File: src/rtl/fib_step_arbiter.sv
// Shared Fibonacci step engine: round-robin arbitration of N per-requester (a,b)
// contexts onto one step datapath, with a registered result port.
module fib_step_arbiter #(
  parameter int unsigned N = 4,
  parameter int unsigned W = 8,
  localparam int unsigned IDW = (N > 1) ? $clog2(N) : 1
) (
  input  logic           clk,
  input  logic           rst,
  input  logic [N-1:0]   req,
  input  logic [N-1:0]   clr,
  output logic [N-1:0]   gnt,
  output logic           out_valid,
  output logic [IDW-1:0] out_id,
  output logic [W-1:0]   out_data
);

  logic [W-1:0]   a_q [N];
  logic [W-1:0]   b_q [N];
  logic [IDW-1:0] ptr;

  logic [N-1:0]   elig;
  logic           xfer;
  logic [IDW-1:0] gnt_idx;
  logic [IDW-1:0] ptr_next;
  int unsigned    scan_idx;

  // A clearing requester is never eligible, so clear and step never collide.
  assign elig = req & ~clr;

  // Scan from ptr upward (mod N); the first eligible index wins.
  always_comb begin
    gnt      = '0;
    xfer     = 1'b0;
    gnt_idx  = '0;
    scan_idx = 0;
    for (int unsigned off = 0; off < N; off++) begin
      scan_idx = 32'(ptr) + off;
      if (scan_idx >= N) begin
        scan_idx = scan_idx - N;
      end
      if (!xfer && elig[IDW'(scan_idx)]) begin
        xfer                 = 1'b1;
        gnt_idx              = IDW'(scan_idx);
        gnt[IDW'(scan_idx)]  = 1'b1;
      end
    end
  end

  always_comb begin
    ptr_next = ptr;
    if (xfer) begin
      if (gnt_idx == IDW'(N - 1)) begin
        ptr_next = '0;
      end else begin
        ptr_next = gnt_idx + IDW'(1);
      end
    end
  end

  // Per-context state: clear wins; otherwise advance only the granted context.
  always_ff @(posedge clk or negedge rst) begin
    if (!rst) begin
      for (int i = 0; i < int'(N); i++) begin
        a_q[i] <= '0;
        b_q[i] <= W'(1);
      end
    end else begin
      for (int i = 0; i < int'(N); i++) begin
        if (clr[i]) begin
          a_q[i] <= '0;
          b_q[i] <= W'(1);
        end else if (xfer && (gnt_idx == IDW'(i))) begin
          a_q[i] <= b_q[i];
          b_q[i] <= a_q[i] + b_q[i];
        end
      end
    end
  end

  // Pointer and result registers; id/data hold when nothing transfers.
  always_ff @(posedge clk or negedge rst) begin
    if (!rst) begin
      ptr       <= '0;
      out_valid <= 1'b0;
      out_id    <= '0;
      out_data  <= '0;
    end else begin
      ptr       <= ptr_next;
      out_valid <= xfer;
      if (xfer) begin
        out_id   <= gnt_idx;
        out_data <= a_q[gnt_idx];
      end
    end
  end

endmodule

File: config.mk
export PLATFORM = asap7
export DESIGN_NAME = fib_step_arbiter
export DESIGN_NICKNAME = d
export VERILOG_FILES = /design/src/rtl/fib_step_arbiter.sv
export SDC_FILE = /design/constraint.sdc
export NUM_CORES = 1
export LEC_CHECK = 0
export ABC_AREA = 1
export BUFFER_PORTS_ARGS = -buffer_cell BUFx2_ASAP7_75t_R
export CORE_MARGIN = 2
export CORE_UTILIZATION = 45
export CORNER = WC
export CTS_CLUSTER_DIAMETER = 8
export DETAILED_ROUTE_END_ITERATION = 10
export PLACE_DENSITY_LB_ADDON = 0.2
export RECOVER_POWER = 50
export SLEW_MARGIN = 20
export SYNTH_ARGS = -nofsm -noshare
export SYNTH_HDL_FRONTEND = slang
export SYNTH_SLANG_ARGS = --single-unit
export TNS_END_PERCENT = 50
File: constraint.sdc
# times in ps, capacitances in fF
create_clock -name clk -period 1339 [get_ports clk]
set_clock_uncertainty 20 [all_clocks]
set_input_delay 0 -clock clk [delete_from_list [all_inputs] [get_ports clk]]
set_output_delay 0 -clock clk [all_outputs]
set_load 10 [all_outputs]
# Word-level counts from Yosys, hierarchy flattened
# Cells that the tools add are included.
[totals] register_bits=77 latch_bits=0 ram_bits=0 romBits=0 mem_count=0
[classes] add_sub_neg=12 multipliers=0 div_mod_pow=0 magnitude_cmp=13 eq_ne=3 shift=0 n_mux=52 n_bitwise=6 reduce_logical=19
[ops] operator="2-to-1 mux 8 bit" count=18
[ops] operator="adder 8 bit" count=4
[ops] operator="2-to-1 mux 2 bit" count=9
[ops] operator="binary-select mux 8 bit (select 2 bit)" count=1
[ops] operator="2-to-1 mux 4 bit" count=4
[ops] operator=">= comparator 3 bit (second input constant)" count=4
[ops] operator="< comparator 2 x 3 -> 1 bit (second input constant)" count=4
[ops] operator="2-to-1 mux 1 bit" count=12
[ops] operator="bitwise OR 4 bit" count=3
[ops] operator="logical AND 1 bit" count=11
[ops] operator="binary-select mux 1 bit (select 2 bit)" count=4
[ops] operator="demux 1 bit (select 2 bit)" count=4
[ops] operator=">= comparator 2 x 1 -> 1 bit (second input constant)" count=4
[ops] operator="nonzero test 2 bit" count=4
[ops] operator="subtractor 2 x 1 -> 2 bit (second input constant)" count=4
[ops] operator="adder 2 x 2 -> 3 bit (second input constant)" count=2
[ops] operator="bitwise AND 4 bit" count=1
[ops] operator="equality test 2 bit (second input constant)" count=2
[ops] operator="inverter 4 bit" count=1
[ops] operator="adder 2 x 1 -> 3 bit (second input constant)" count=1
[ops] operator=">= comparator 2 x 3 -> 1 bit (second input constant)" count=1
[ops] operator="zero test 1 bit" count=3
[ops] operator="inverter 2 -> 3 bit" count=1
[ops] operator="adder 2 x 1 -> 2 bit (second input constant)" count=1
[ops] operator="2 further kinds" count=2

# Logic depth before layout (Yosys ltp)
# Gate-level depths: netlist of run 1.
[depth] ltp_word=18 depth_mapped=14

# Worst setup path after synthesis of run 1
# OpenSTA, ideal clock, no wires.
[synth_timing] path_kind="reg2reg" start="register ptr[0]" end="register b_q[14] (netlist name)" arrival_time_ps=534.1 required_ps=1279.3 setup_slack_ps=745.2 path_stages_with_launch=12 path_buffers=2 cell_sequence="DFFASRHQNx1 > BUFx12f > XNOR2x2 > OAI21x1 > NAND2x2 > NAND2x2 > NOR2x2 > AOI22x1 > NAND2x2 > BUFx3 > OAI21x1 > OAI21x1"
[synth_between] elab_chain_cells=17 word_cells_on_any_way=40
[synth_rtl] element="start: declaration" line_no="20" rtl="logic [IDW-1:0] ptr;"
[synth_rtl] element="start signal: assignment" line_no="89" rtl="ptr <= ptr_next;"
[synth_rtl] element="parallel branches: the longest is 15 deep, another holds adder 2 x 1 -> 3 bit"
[synth_rtl] element="logical AND 1 bit (*)" line_no="73" rtl="end else if (xfer && (gnt_idx == IDW'(i))) begin"
[synth_rtl] element="nonzero test 2 bit (no source line) (*)"
[synth_rtl] element="end signal: indexed assignment" line_no="75" rtl="b_q[i] <= a_q[i] + b_q[i];"
[synth_rtl] element="end: declaration" line_no="19" rtl="logic [W-1:0] b_q [N];"
# Mark *: on every way between the ends. The select of a mux whose other input is x is not followed.
# A chain may end at the register's enable or synchronous reset.

# Final worst setup path of run 1
[layout_timing] start="register ptr[0]" end="output gnt[3]"
[layout_between] elab_chain_cells=14 word_cells_on_any_way=59
[layout_rtl] element="parallel branches: the longest is 13 deep, another holds adder 2 x 1 -> 3 bit"
[layout_rtl] element="2-to-1 mux 4 bit (*)" line_no="42" rtl="if (!xfer && elig[IDW'(scan_idx)]) begin"
[layout_rtl] element="end: declaration" line_no="12" rtl="output logic [N-1:0] gnt,"
# Marks and branches as above.

==> results.cfg, run 1 <==
[pwr]
p_total_uw = 328
p_leak_uw = 0.987
peakVddDrop_uv = 1190
pwr_density_cell_mw_per_mm2 = 3550

[yosys]
syn_area_um2 = 82.7
synthArstFlopShare_pct = 100
yosysTopAreaCell = DFFASRHQNx1
ys_top_cells_by_count = OAI21x1, NAND2x1, DFFASRHQNx1
synth_area_leaders = DFFASRHQNx1, OAI21x1, NAND2x1, NOR2x1, AOI21x1
ys_warn_count = 1
ys.flop_type = DFFASRHQNx1
synth_most_common_cell = OAI21x1
synth.ff_latch_count = 77
syn_avg_cell_area_um2 = 0.137
synthCells = 604
synthDistinctLibCells = 34
seq_area_frac_synth_pct = 35.3
synth_top_area_share_pct = 35.3

[worst_setup_path]
rrSetupSlack_ps = 592
worstSetupPathType = reg2out
worst_r2r_path_depth = 12
critPathLaunchType = flop
worst-endpoint-required_ps = 1319
r2r-end = b_q[16]
critical_path_arrival_ps = 799
r2r_start = ptr[0]
cp_max_fo = 18
critPathCaptureType = output port

[timing]
setup_slack_ps = 520
tightest_slew_ps = 214
min_period_over_period_pct = 61.2
hold_viol_final = 0
hold_ws_ps = 4.01
fin_crit_ps = 819
finalSetupTns_ps = 0
max_freq_mhz = 1220
rsz0062_at_grt = false
final-setup-viol-count = 0
relSlewSlack_pct = 33.1
maxSlewViolCount = 0

[hold_path]
min_path_cells = 6
min_to = b_q[0]
hold_class = in2reg
hold_path_startpoint = clr[3]

[clock_tree]
clockRootBuffer = BUFx4
cts_hold_buffers = 16
clock-sinks = 77
clk_latency_ps = 94
cts_resized = 0
cts_tree = built
cts-buffers-inserted = 9
cts_max_level = 3
path_clk_slew_ps = 36
cts_setup_buffers = 0
clk_path_buf_depth = 2

[route]
first_pass_iters = 3
vias_per_cell = 6.43
wl_per_cell_um = 1.80
vias = 5303
wirelength_um = 1480
drc = 0
ant_nets = 0
drt_iter0_markers = 93

[floorplan]
die_x_um = 17.6
core_um2 = 179
die-area_um2 = 308
floorplan.die.height_um = 17.6
num_rows = 49
start_util_pct = 46.3
ios = 25

[layout]
nets = 742
antenna_cells = 0
num-fill-cells = 951
drive_gt1_share_pct = 22.3
area_growth_pct = 11.6

[placement]
port_buffers = 24
hpwl_um = 1130
dp_slack_ps = 610
routabilityCongestion = 0.579

[global_route]
grt_pass1_wl_um = 2450
grt_use_total_pct = 6.15
grt_overflow = 0
grt_max_degree = 49
grt_pass1_vias = 5060

[job]
drv_cap = 0

[outcome]
status = finished clean
[metal layers]
layer	track usage [%]	wire length [µm]	part of all wire [%]
M2	14.0	580	39
M3	12.7	769	52
M4	1.23	93	6.3
M5	1.89	39	2.6
M6	0	0	0
M7	0	0	0
[worst max-delay path: stages, from the launching register on]
cell	delay, ps
DFFASRHQNx1	85
BUFx2	103
XOR2x1	73
OAI21x1	40
NAND2x2	54
NAND2x2	31
NOR2x2	34
AND2x2	44
INVx1	35
NAND2x1	103
BUFx2	94
[stage by stage]
step,utilization (%),instances,area [µm²]
3_5_place_dp,49.7,788,88.7
3_3_place_gp,49.7,788,88.7
2_1_floorplan,-,680,86.0
5_1_grt,51.6,825,92.2
4_1_cts,51.5,820,91.9
6_report,51.6,825,92.2
[flip-flops by register name, indices dropped and copies added (netlist names)]
register,count
out_valid,1
b_q,32
a_q,32
ptr,2
out_data,8
out_id,2
[where the power goes]
| group | total [µW] | switching, µW | internal (µW) |
|---|---|---|---|
| clock network | 39.9 | 18.7 | 21.1 |
| registers | 63.7 | 11.8 | 51.8 |
| logic | 224 | 158 | 65.5 |
| total | 328 | 188 | 138 |
[kinds of logic (layout without fill, tap and decap cells)]
group,after synthesis,after routing,synth area share [%]
and+or+nand+nor,199,199,22.8
buffers and inverters,94,141,6.90
AOI/OAI and AO/OA,183,183,24.7
DFF,77,77,35.3
xor gates and xnor gates,38,38,7.39
adders and majority gates,12,12,2.79
other,1,77,0.0529
[layout by cell type, fill, tap and decap left out, types with 2 or more instances in the layout]
cell / n
OR3x1: 3
BUFx10: 2
FAx1: 10
AOI22x1: 4
AOI21x1: 41
AO21x1: 32
BUFx2: 49
NAND2x1: 86
OR2x2: 6
INVx3: 3
OA21x2: 12
OAI21x1: 90
NOR2x2: 4
XNOR2x2: 19
AO22x1: 3
INVx2: 2
NOR3x1: 2
NAND2x2: 10
XOR2x2: 18
AND2x2: 20
BUFx8: 3
DFFASRHQNx1: 77
TIEHIx1: 77
NAND3x1: 6
INVx1: 71
NOR2x1: 55
AND3x1: 5
BUFx4: 9
MAJx2: 2
[worst max-delay path by stage]
stage,to,slack [ps],cells past startpoint,from
4_1_cts,gnt[3],513,10,ptr[0]
2_1_floorplan,b_q[14],745,11,ptr[0]
6_report,gnt[3],520,10,ptr[0]
5_1_grt,gnt[3],478,10,ptr[0]
3_3_place_gp,out_data[0],623,13,ptr[0]
3_5_place_dp,out_data[1],610,13,ptr[0]
[area by class of cell]
type | instances | area, µm² | share of cell area (%)
multi-input combinational | 432 | 47.7 | 51.7
sequential | 77 | 29.2 | 31.6
inverter | 77 | 3.59 | 3.89
timing repair buffer | 48 | 3.50 | 3.79
tie | 77 | 3.37 | 3.65
tap | 98 | 2.86 | 3.10
clock buffer | 15 | 1.92 | 2.09
clock inverter | 1 | 0.102 | 0.111
Power figures use the tool's default switching activity.
==> inputs of run 2 (changes only) <==
--- a/config.mk
+++ b/config.mk
@@ -5,7 +5,7 @@
 export SDC_FILE = /design/constraint.sdc
 export NUM_CORES = 1
 export LEC_CHECK = 0
-export ABC_AREA = 1
+export ABC_AREA = 0
 export BUFFER_PORTS_ARGS = -buffer_cell BUFx2_ASAP7_75t_R
 export CORE_MARGIN = 2
 export CORE_UTILIZATION = 45
==> constraint.sdc (replaced) <==
# times in ps, capacitances in fF
create_clock -name clk -period 670 [get_ports clk]
set_clock_uncertainty 20 [all_clocks]
set_input_delay 0 -clock clk [delete_from_list [all_inputs] [get_ports clk]]
set_output_delay 0 -clock clk [all_outputs]
set_load 10 [all_outputs]
==> results.cfg, run 2 <==
[clock_tree]
cts_hold_buffers = 23
clock-sinks = 77
clk_latency_ps = 94
cts-buffers-inserted = 9
cts_max_level = 3
cts_setup_buffers = 0
cts_resized = 0
cts_tree = built
clk_path_buf_depth = 2
clockRootBuffer = BUFx4
path_clk_slew_ps = 38

[timing]
min_period_over_period_pct = 94.9
rsz0062_at_grt = false
tightest_slew_ps = 288
fin_crit_ps = 636
maxSlewViolCount = 0
setup_slack_ps = 34.1
finalSetupTns_ps = 0
relSlewSlack_pct = 10.1
hold_ws_ps = 7.40
hold_viol_final = 0
final-setup-viol-count = 0
max_freq_mhz = 1570

[yosys]
ys_top_cells_by_count = DFFASRHQNx1, OAI21x1, INVx1
ys_warn_count = 1
synthCells = 474
seq_area_frac_synth_pct = 41.3
ys.flop_type = DFFASRHQNx1
synth.ff_latch_count = 77
synthArstFlopShare_pct = 100
synth_area_leaders = DFFASRHQNx1, OAI21x1, OR3x1, OA21x2, AO21x1
synthDistinctLibCells = 39
synth_most_common_cell = DFFASRHQNx1
synth_top_area_share_pct = 41.3
syn_avg_cell_area_um2 = 0.149
syn_area_um2 = 70.7
yosysTopAreaCell = DFFASRHQNx1

[worst_setup_path]
rrSetupSlack_ps = 68
worst-endpoint-required_ps = 650
worstSetupPathType = reg2out
r2r-end = b_q[31]
critPathLaunchType = flop
r2r_start = b_q[24]
worst_r2r_path_depth = 11
critPathCaptureType = output port
cp_max_fo = 16
critical_path_arrival_ps = 616

[outcome]
status = finished clean

[floorplan]
core_um2 = 152
num_rows = 45
die-area_um2 = 274
ios = 25
start_util_pct = 46.7
die_x_um = 16.5
floorplan.die.height_um = 16.5

[layout]
reg.largest.list = a_q x32, b_q x32, out_data x8
postLayoutCellArea_um2 = 80.1
drive_gt1_share_pct = 32.3
antenna_cells = 0
final_cell_mix = DFFASRHQNx1, TIEHIx1, OAI21x1
area_growth_pct = 13.3
nets = 608

[route]
vias_per_cell = 7.18
wl_per_cell_um = 1.98
first_pass_iters = 4
wirelength_um = 1350
drt_iter0_markers = 164
vias = 4894
ant_nets = 0
drc = 0

[global_route]
grt_use_total_pct = 6.11
grt_pass1_wl_um = 2250
grt_max_degree = 44
grt_pass1_vias = 4394
grt_overflow = 0

[placement]
dp_slack_ps = 72.3
port_buffers = 24
routabilityCongestion = 0.557
hpwl_um = 962
placed_cell_area_um2 = 76.6

[pwr]
power_switching_uw = 112
peakVddDrop_uv = 1010
p_leak_uw = 0.825
p_seq_share_pct = 42.5
swShare_pct = 40.2
clkPwrFrac_pct = 24.1
pwr_density_cell_mw_per_mm2 = 3480
comb_power_share_pct = 33.3
internal_power_uw = 166

[hold_path]
hold_path_startpoint = clr[0]
min_to = b_q[26]
min_path_cells = 6
hold_class = in2reg

[job]
drv_cap = 0
[run 2: power groups by stage]
stage,clock network (µW),logic [µW],registers [µW]
floorplan,0,87.6,112
global placement,0,90.1,121
detailed placement,0,91.1,121
CTS,68.1,93.2,119
finish,67.3,93.1,119
global route,72.1,98.2,121
[run 2: area by class of cell]
class	count	area [µm²]
tie cells	77	3.37
repair buffers	59	4.30
flip-flops and latches	77	29.2
well taps	90	2.62
clock buffers	12	1.37
clock inverters	3	0.233
fillers	828	71.4
inverters	42	1.85
multi-input cells	322	37.2
[run 2: routing by layer]
metal	GRT usage [%]	wire length, µm	vias to the layer above
M6	0	0	0
M5	1.63	25	0
M2	15.3	570	2841
M4	1.68	102	20
M1	-	-	1795
M7	0	0	-
M3	11.3	649	238
[run 2: per-stage QoR]
step	power (µW)	std cells	util (%)
6_report	279	682	52.9
5_1_grt	291	682	52.9
4_1_cts	280	678	52.7
3_5_place_dp	212	640	50.6
3_3_place_gp	211	640	50.6
2_1_floorplan	200	550	-
[run 2: logic make-up (layout without fill, tap and decap cells)]
group / Yosys count / count (layout) / share of synthesized area, %
compound gates: 171 / 171 / 28.9
simple gates: 104 / 104 / 13.1
flops: 77 / 77 / 41.3
buf+inv: 74 / 116 / 6.10
fa+ha+maj: 27 / 27 / 6.04
xor+xnor: 20 / 20 / 4.53
other cells: 1 / 77 / 0.0618
[run 2: how the worst max path moves through the flow]
stage                     slack [ps]  cells past startpoint  endpoint     from
after global placement            78                     11   b_q[31]  a_q[24]
after CTS                         37                      6    gnt[2]   ptr[1]
after floorplan                   91                     11   b_q[31]  a_q[24]
final                             34                      6    gnt[2]   ptr[1]
after detailed placement          72                     11   b_q[31]  a_q[24]
after global routing               7                      6    gnt[2]   ptr[1]
[run 2: worst max-delay path, cell delays in order (launching register included)]
cell         delay [ps]
DFFASRHQNx1         100
INVx1                53
AO31x2               54
AO21x1               29
AO21x1               80
INVx1               113
BUFx2                88
==> inputs of run 3 (changes only) <==
--- a/config.mk
+++ b/config.mk
@@ -12,7 +12,7 @@
 export CORNER = WC
 export CTS_CLUSTER_DIAMETER = 8
 export DETAILED_ROUTE_END_ITERATION = 10
-export PLACE_DENSITY_LB_ADDON = 0.2
+export PLACE_DENSITY_LB_ADDON = 0.1
 export RECOVER_POWER = 50
 export SLEW_MARGIN = 20
 export SYNTH_ARGS = -nofsm -noshare
==> results.cfg, run 3 (synthesis results as in run 2) <==
[hold_path]
min_path_cells = 4
hold_path_startpoint = req[1]
hold_class = in2reg
min_to = b_q[6]

[worst_setup_path]
worst_r2r_path_depth = 11
worst-endpoint-required_ps = 650
critPathBufInv = 3
crit_top_cell = BUFx2
worstSetupPathType = reg2out
cp_max_fo = 15
cp_top_family = buffers and inverters
critPathLaunchType = flop
critical_path_arrival_ps = 593
crit_path_start = ptr[0]
slowest_stage = DFFASRHQNx1
critPathCaptureType = output port
cpPeakStageDelay_ps = 132
cp_cell_sequence = BUFx2 > AO31x2 > AO22x1 > AO21x1 > INVx1 > BUFx2
r2r-end = b_q[31]
r2r_start = a_q[24]
rrSetupSlack_ps = 66

[route]
dr_wl_m4_um = 103
drt_iter0_markers = 97
drc = 0
wl_m2_um = 575
ant_nets = 0
wl_per_cell_um = 2.03
vias = 4844
vias_per_cell = 7.13
first_pass_iters = 4
wl_m3_um = 673
wirelength_um = 1380

[timing]
max_freq_mhz = 1630
rsz0062_at_grt = false
tightest_slew_ps = 284
fin_crit_ps = 613
hold_ws_ps = 8.24
min_period_over_period_pct = 91.6
final-setup-viol-count = 0
finalSetupTns_ps = 0
relSlewSlack_pct = 11.1
maxSlewViolCount = 0
hold_viol_final = 0

[layout]
antenna_cells = 0
nets = 604
final_cell_mix = DFFASRHQNx1, TIEHIx1, OAI21x1
drive_gt1_share_pct = 32.1
reg.largest.list = a_q x32, b_q x32, out_data x8
area_growth_pct = 13.2

[job]
drv_cap = 0

[outcome]
status = finished clean

[clock_tree]
clock-sinks = 77
path_clk_slew_ps = 35
cts_tree = built
clk_latency_ps = 93
cts_setup_buffers = 0
cts-buffers-inserted = 9
clockRootBuffer = BUFx4
cts_max_level = 3
clk_path_buf_depth = 2

[global_route]
grt_max_degree = 42
grt_use_total_pct = 6.17
grt_overflow = 0
grt_pass1_vias = 4508
grt_pass1_wl_um = 2260

[floorplan]
die_x_um = 16.5
start_util_pct = 46.7
die-area_um2 = 274
floorplan.die.height_um = 16.5
num_rows = 45
ios = 25
core_um2 = 152

[pwr]
p_leak_uw = 0.825
peakVddDrop_uv = 990
pwr_density_cell_mw_per_mm2 = 3540

[placement]
routabilityCongestion = 0.547
hpwl_um = 990
port_buffers = 24
-- run 3: cell count changes in the layout (fill, tap and decap cells not counted) --
cell / before / now
BUFx2: 60 / 56
BUFx10: 1 / 2
BUFx3: 0 / 1
INVx1: 41 / 40
INVx2: 1 / 2
INVx3: 2 / 1
-- run 3: how the worst max path moves through the flow --
| stage | end | slack (ps) | cells after the start |
|---|---|---|---|
| after floorplan | b_q[31] | 91 | 11 |
| after global placement | b_q[31] | 78 | 11 |
| after detailed placement | b_q[31] | 72 | 11 |
| after CTS | gnt[2] | 20 | 6 |
| after global routing | gnt[0] | 33 | 6 |
| final | gnt[0] | 57 | 6 |
-- run 3: what timing repair did --
action,in CTS,in global routing
endpoints found under the setup margin,0,1
endpoints found under the hold margin,87,0
hold buffers,23,0
-- run 3: final cells by class --
cell class	instances	area [µm²]
Tap cell	90	2.62
Inverter	42	1.87
Sequential cell	77	29.2
Timing Repair Buffer	55	4.02
Clock inverter	2	0.160
Tie cell	77	3.37
Multi-Input combinational cell	322	37.2
Fill cell	835	71.5
Clock buffer	14	1.65
-- run 3: where the power goes --
part	total, µW	leakage [µW]	switching (µW)	internal (µW)
clock network	72.1	0.0310	36.2	35.9
registers	118	0.156	23.9	94.4
logic	93.2	0.638	51.5	41.1
total	284	0.825	112	171
-- run 3: tightest hold or removal path: stages --
cell and delay (ps):
BUFx2 22, AO22x1 32, AO221x1 71, OAI21x1 22
-- run 3: per-stage QoR --
stage / std cells / instance area (µm²) / utilization (%) / worst slack (ps) / total power, µW
2_1_floorplan: 550 / 74.1 / - / 90.9 / 200
3_3_place_gp: 640 / 76.7 / 50.6 / 78.0 / 211
3_5_place_dp: 640 / 76.7 / 50.6 / 72.0 / 213
4_1_cts: 679 / 80.2 / 52.9 / 20.3 / 286
5_1_grt: 679 / 80.1 / 52.8 / 32.7 / 296
6_report: 679 / 80.1 / 52.8 / 56.5 / 284
-- run 3: routing by layer --
metal / share of wire, % / track usage (%) / up-vias
M1: - / - / 1788
M4: 7.5 / 1.77 / 20
M5: 1.7 / 1.59 / 0
M2: 42 / 14.9 / 2850
M6: 0 / 0 / 0
M3: 49 / 11.8 / 186
M7: 0 / 0 / -
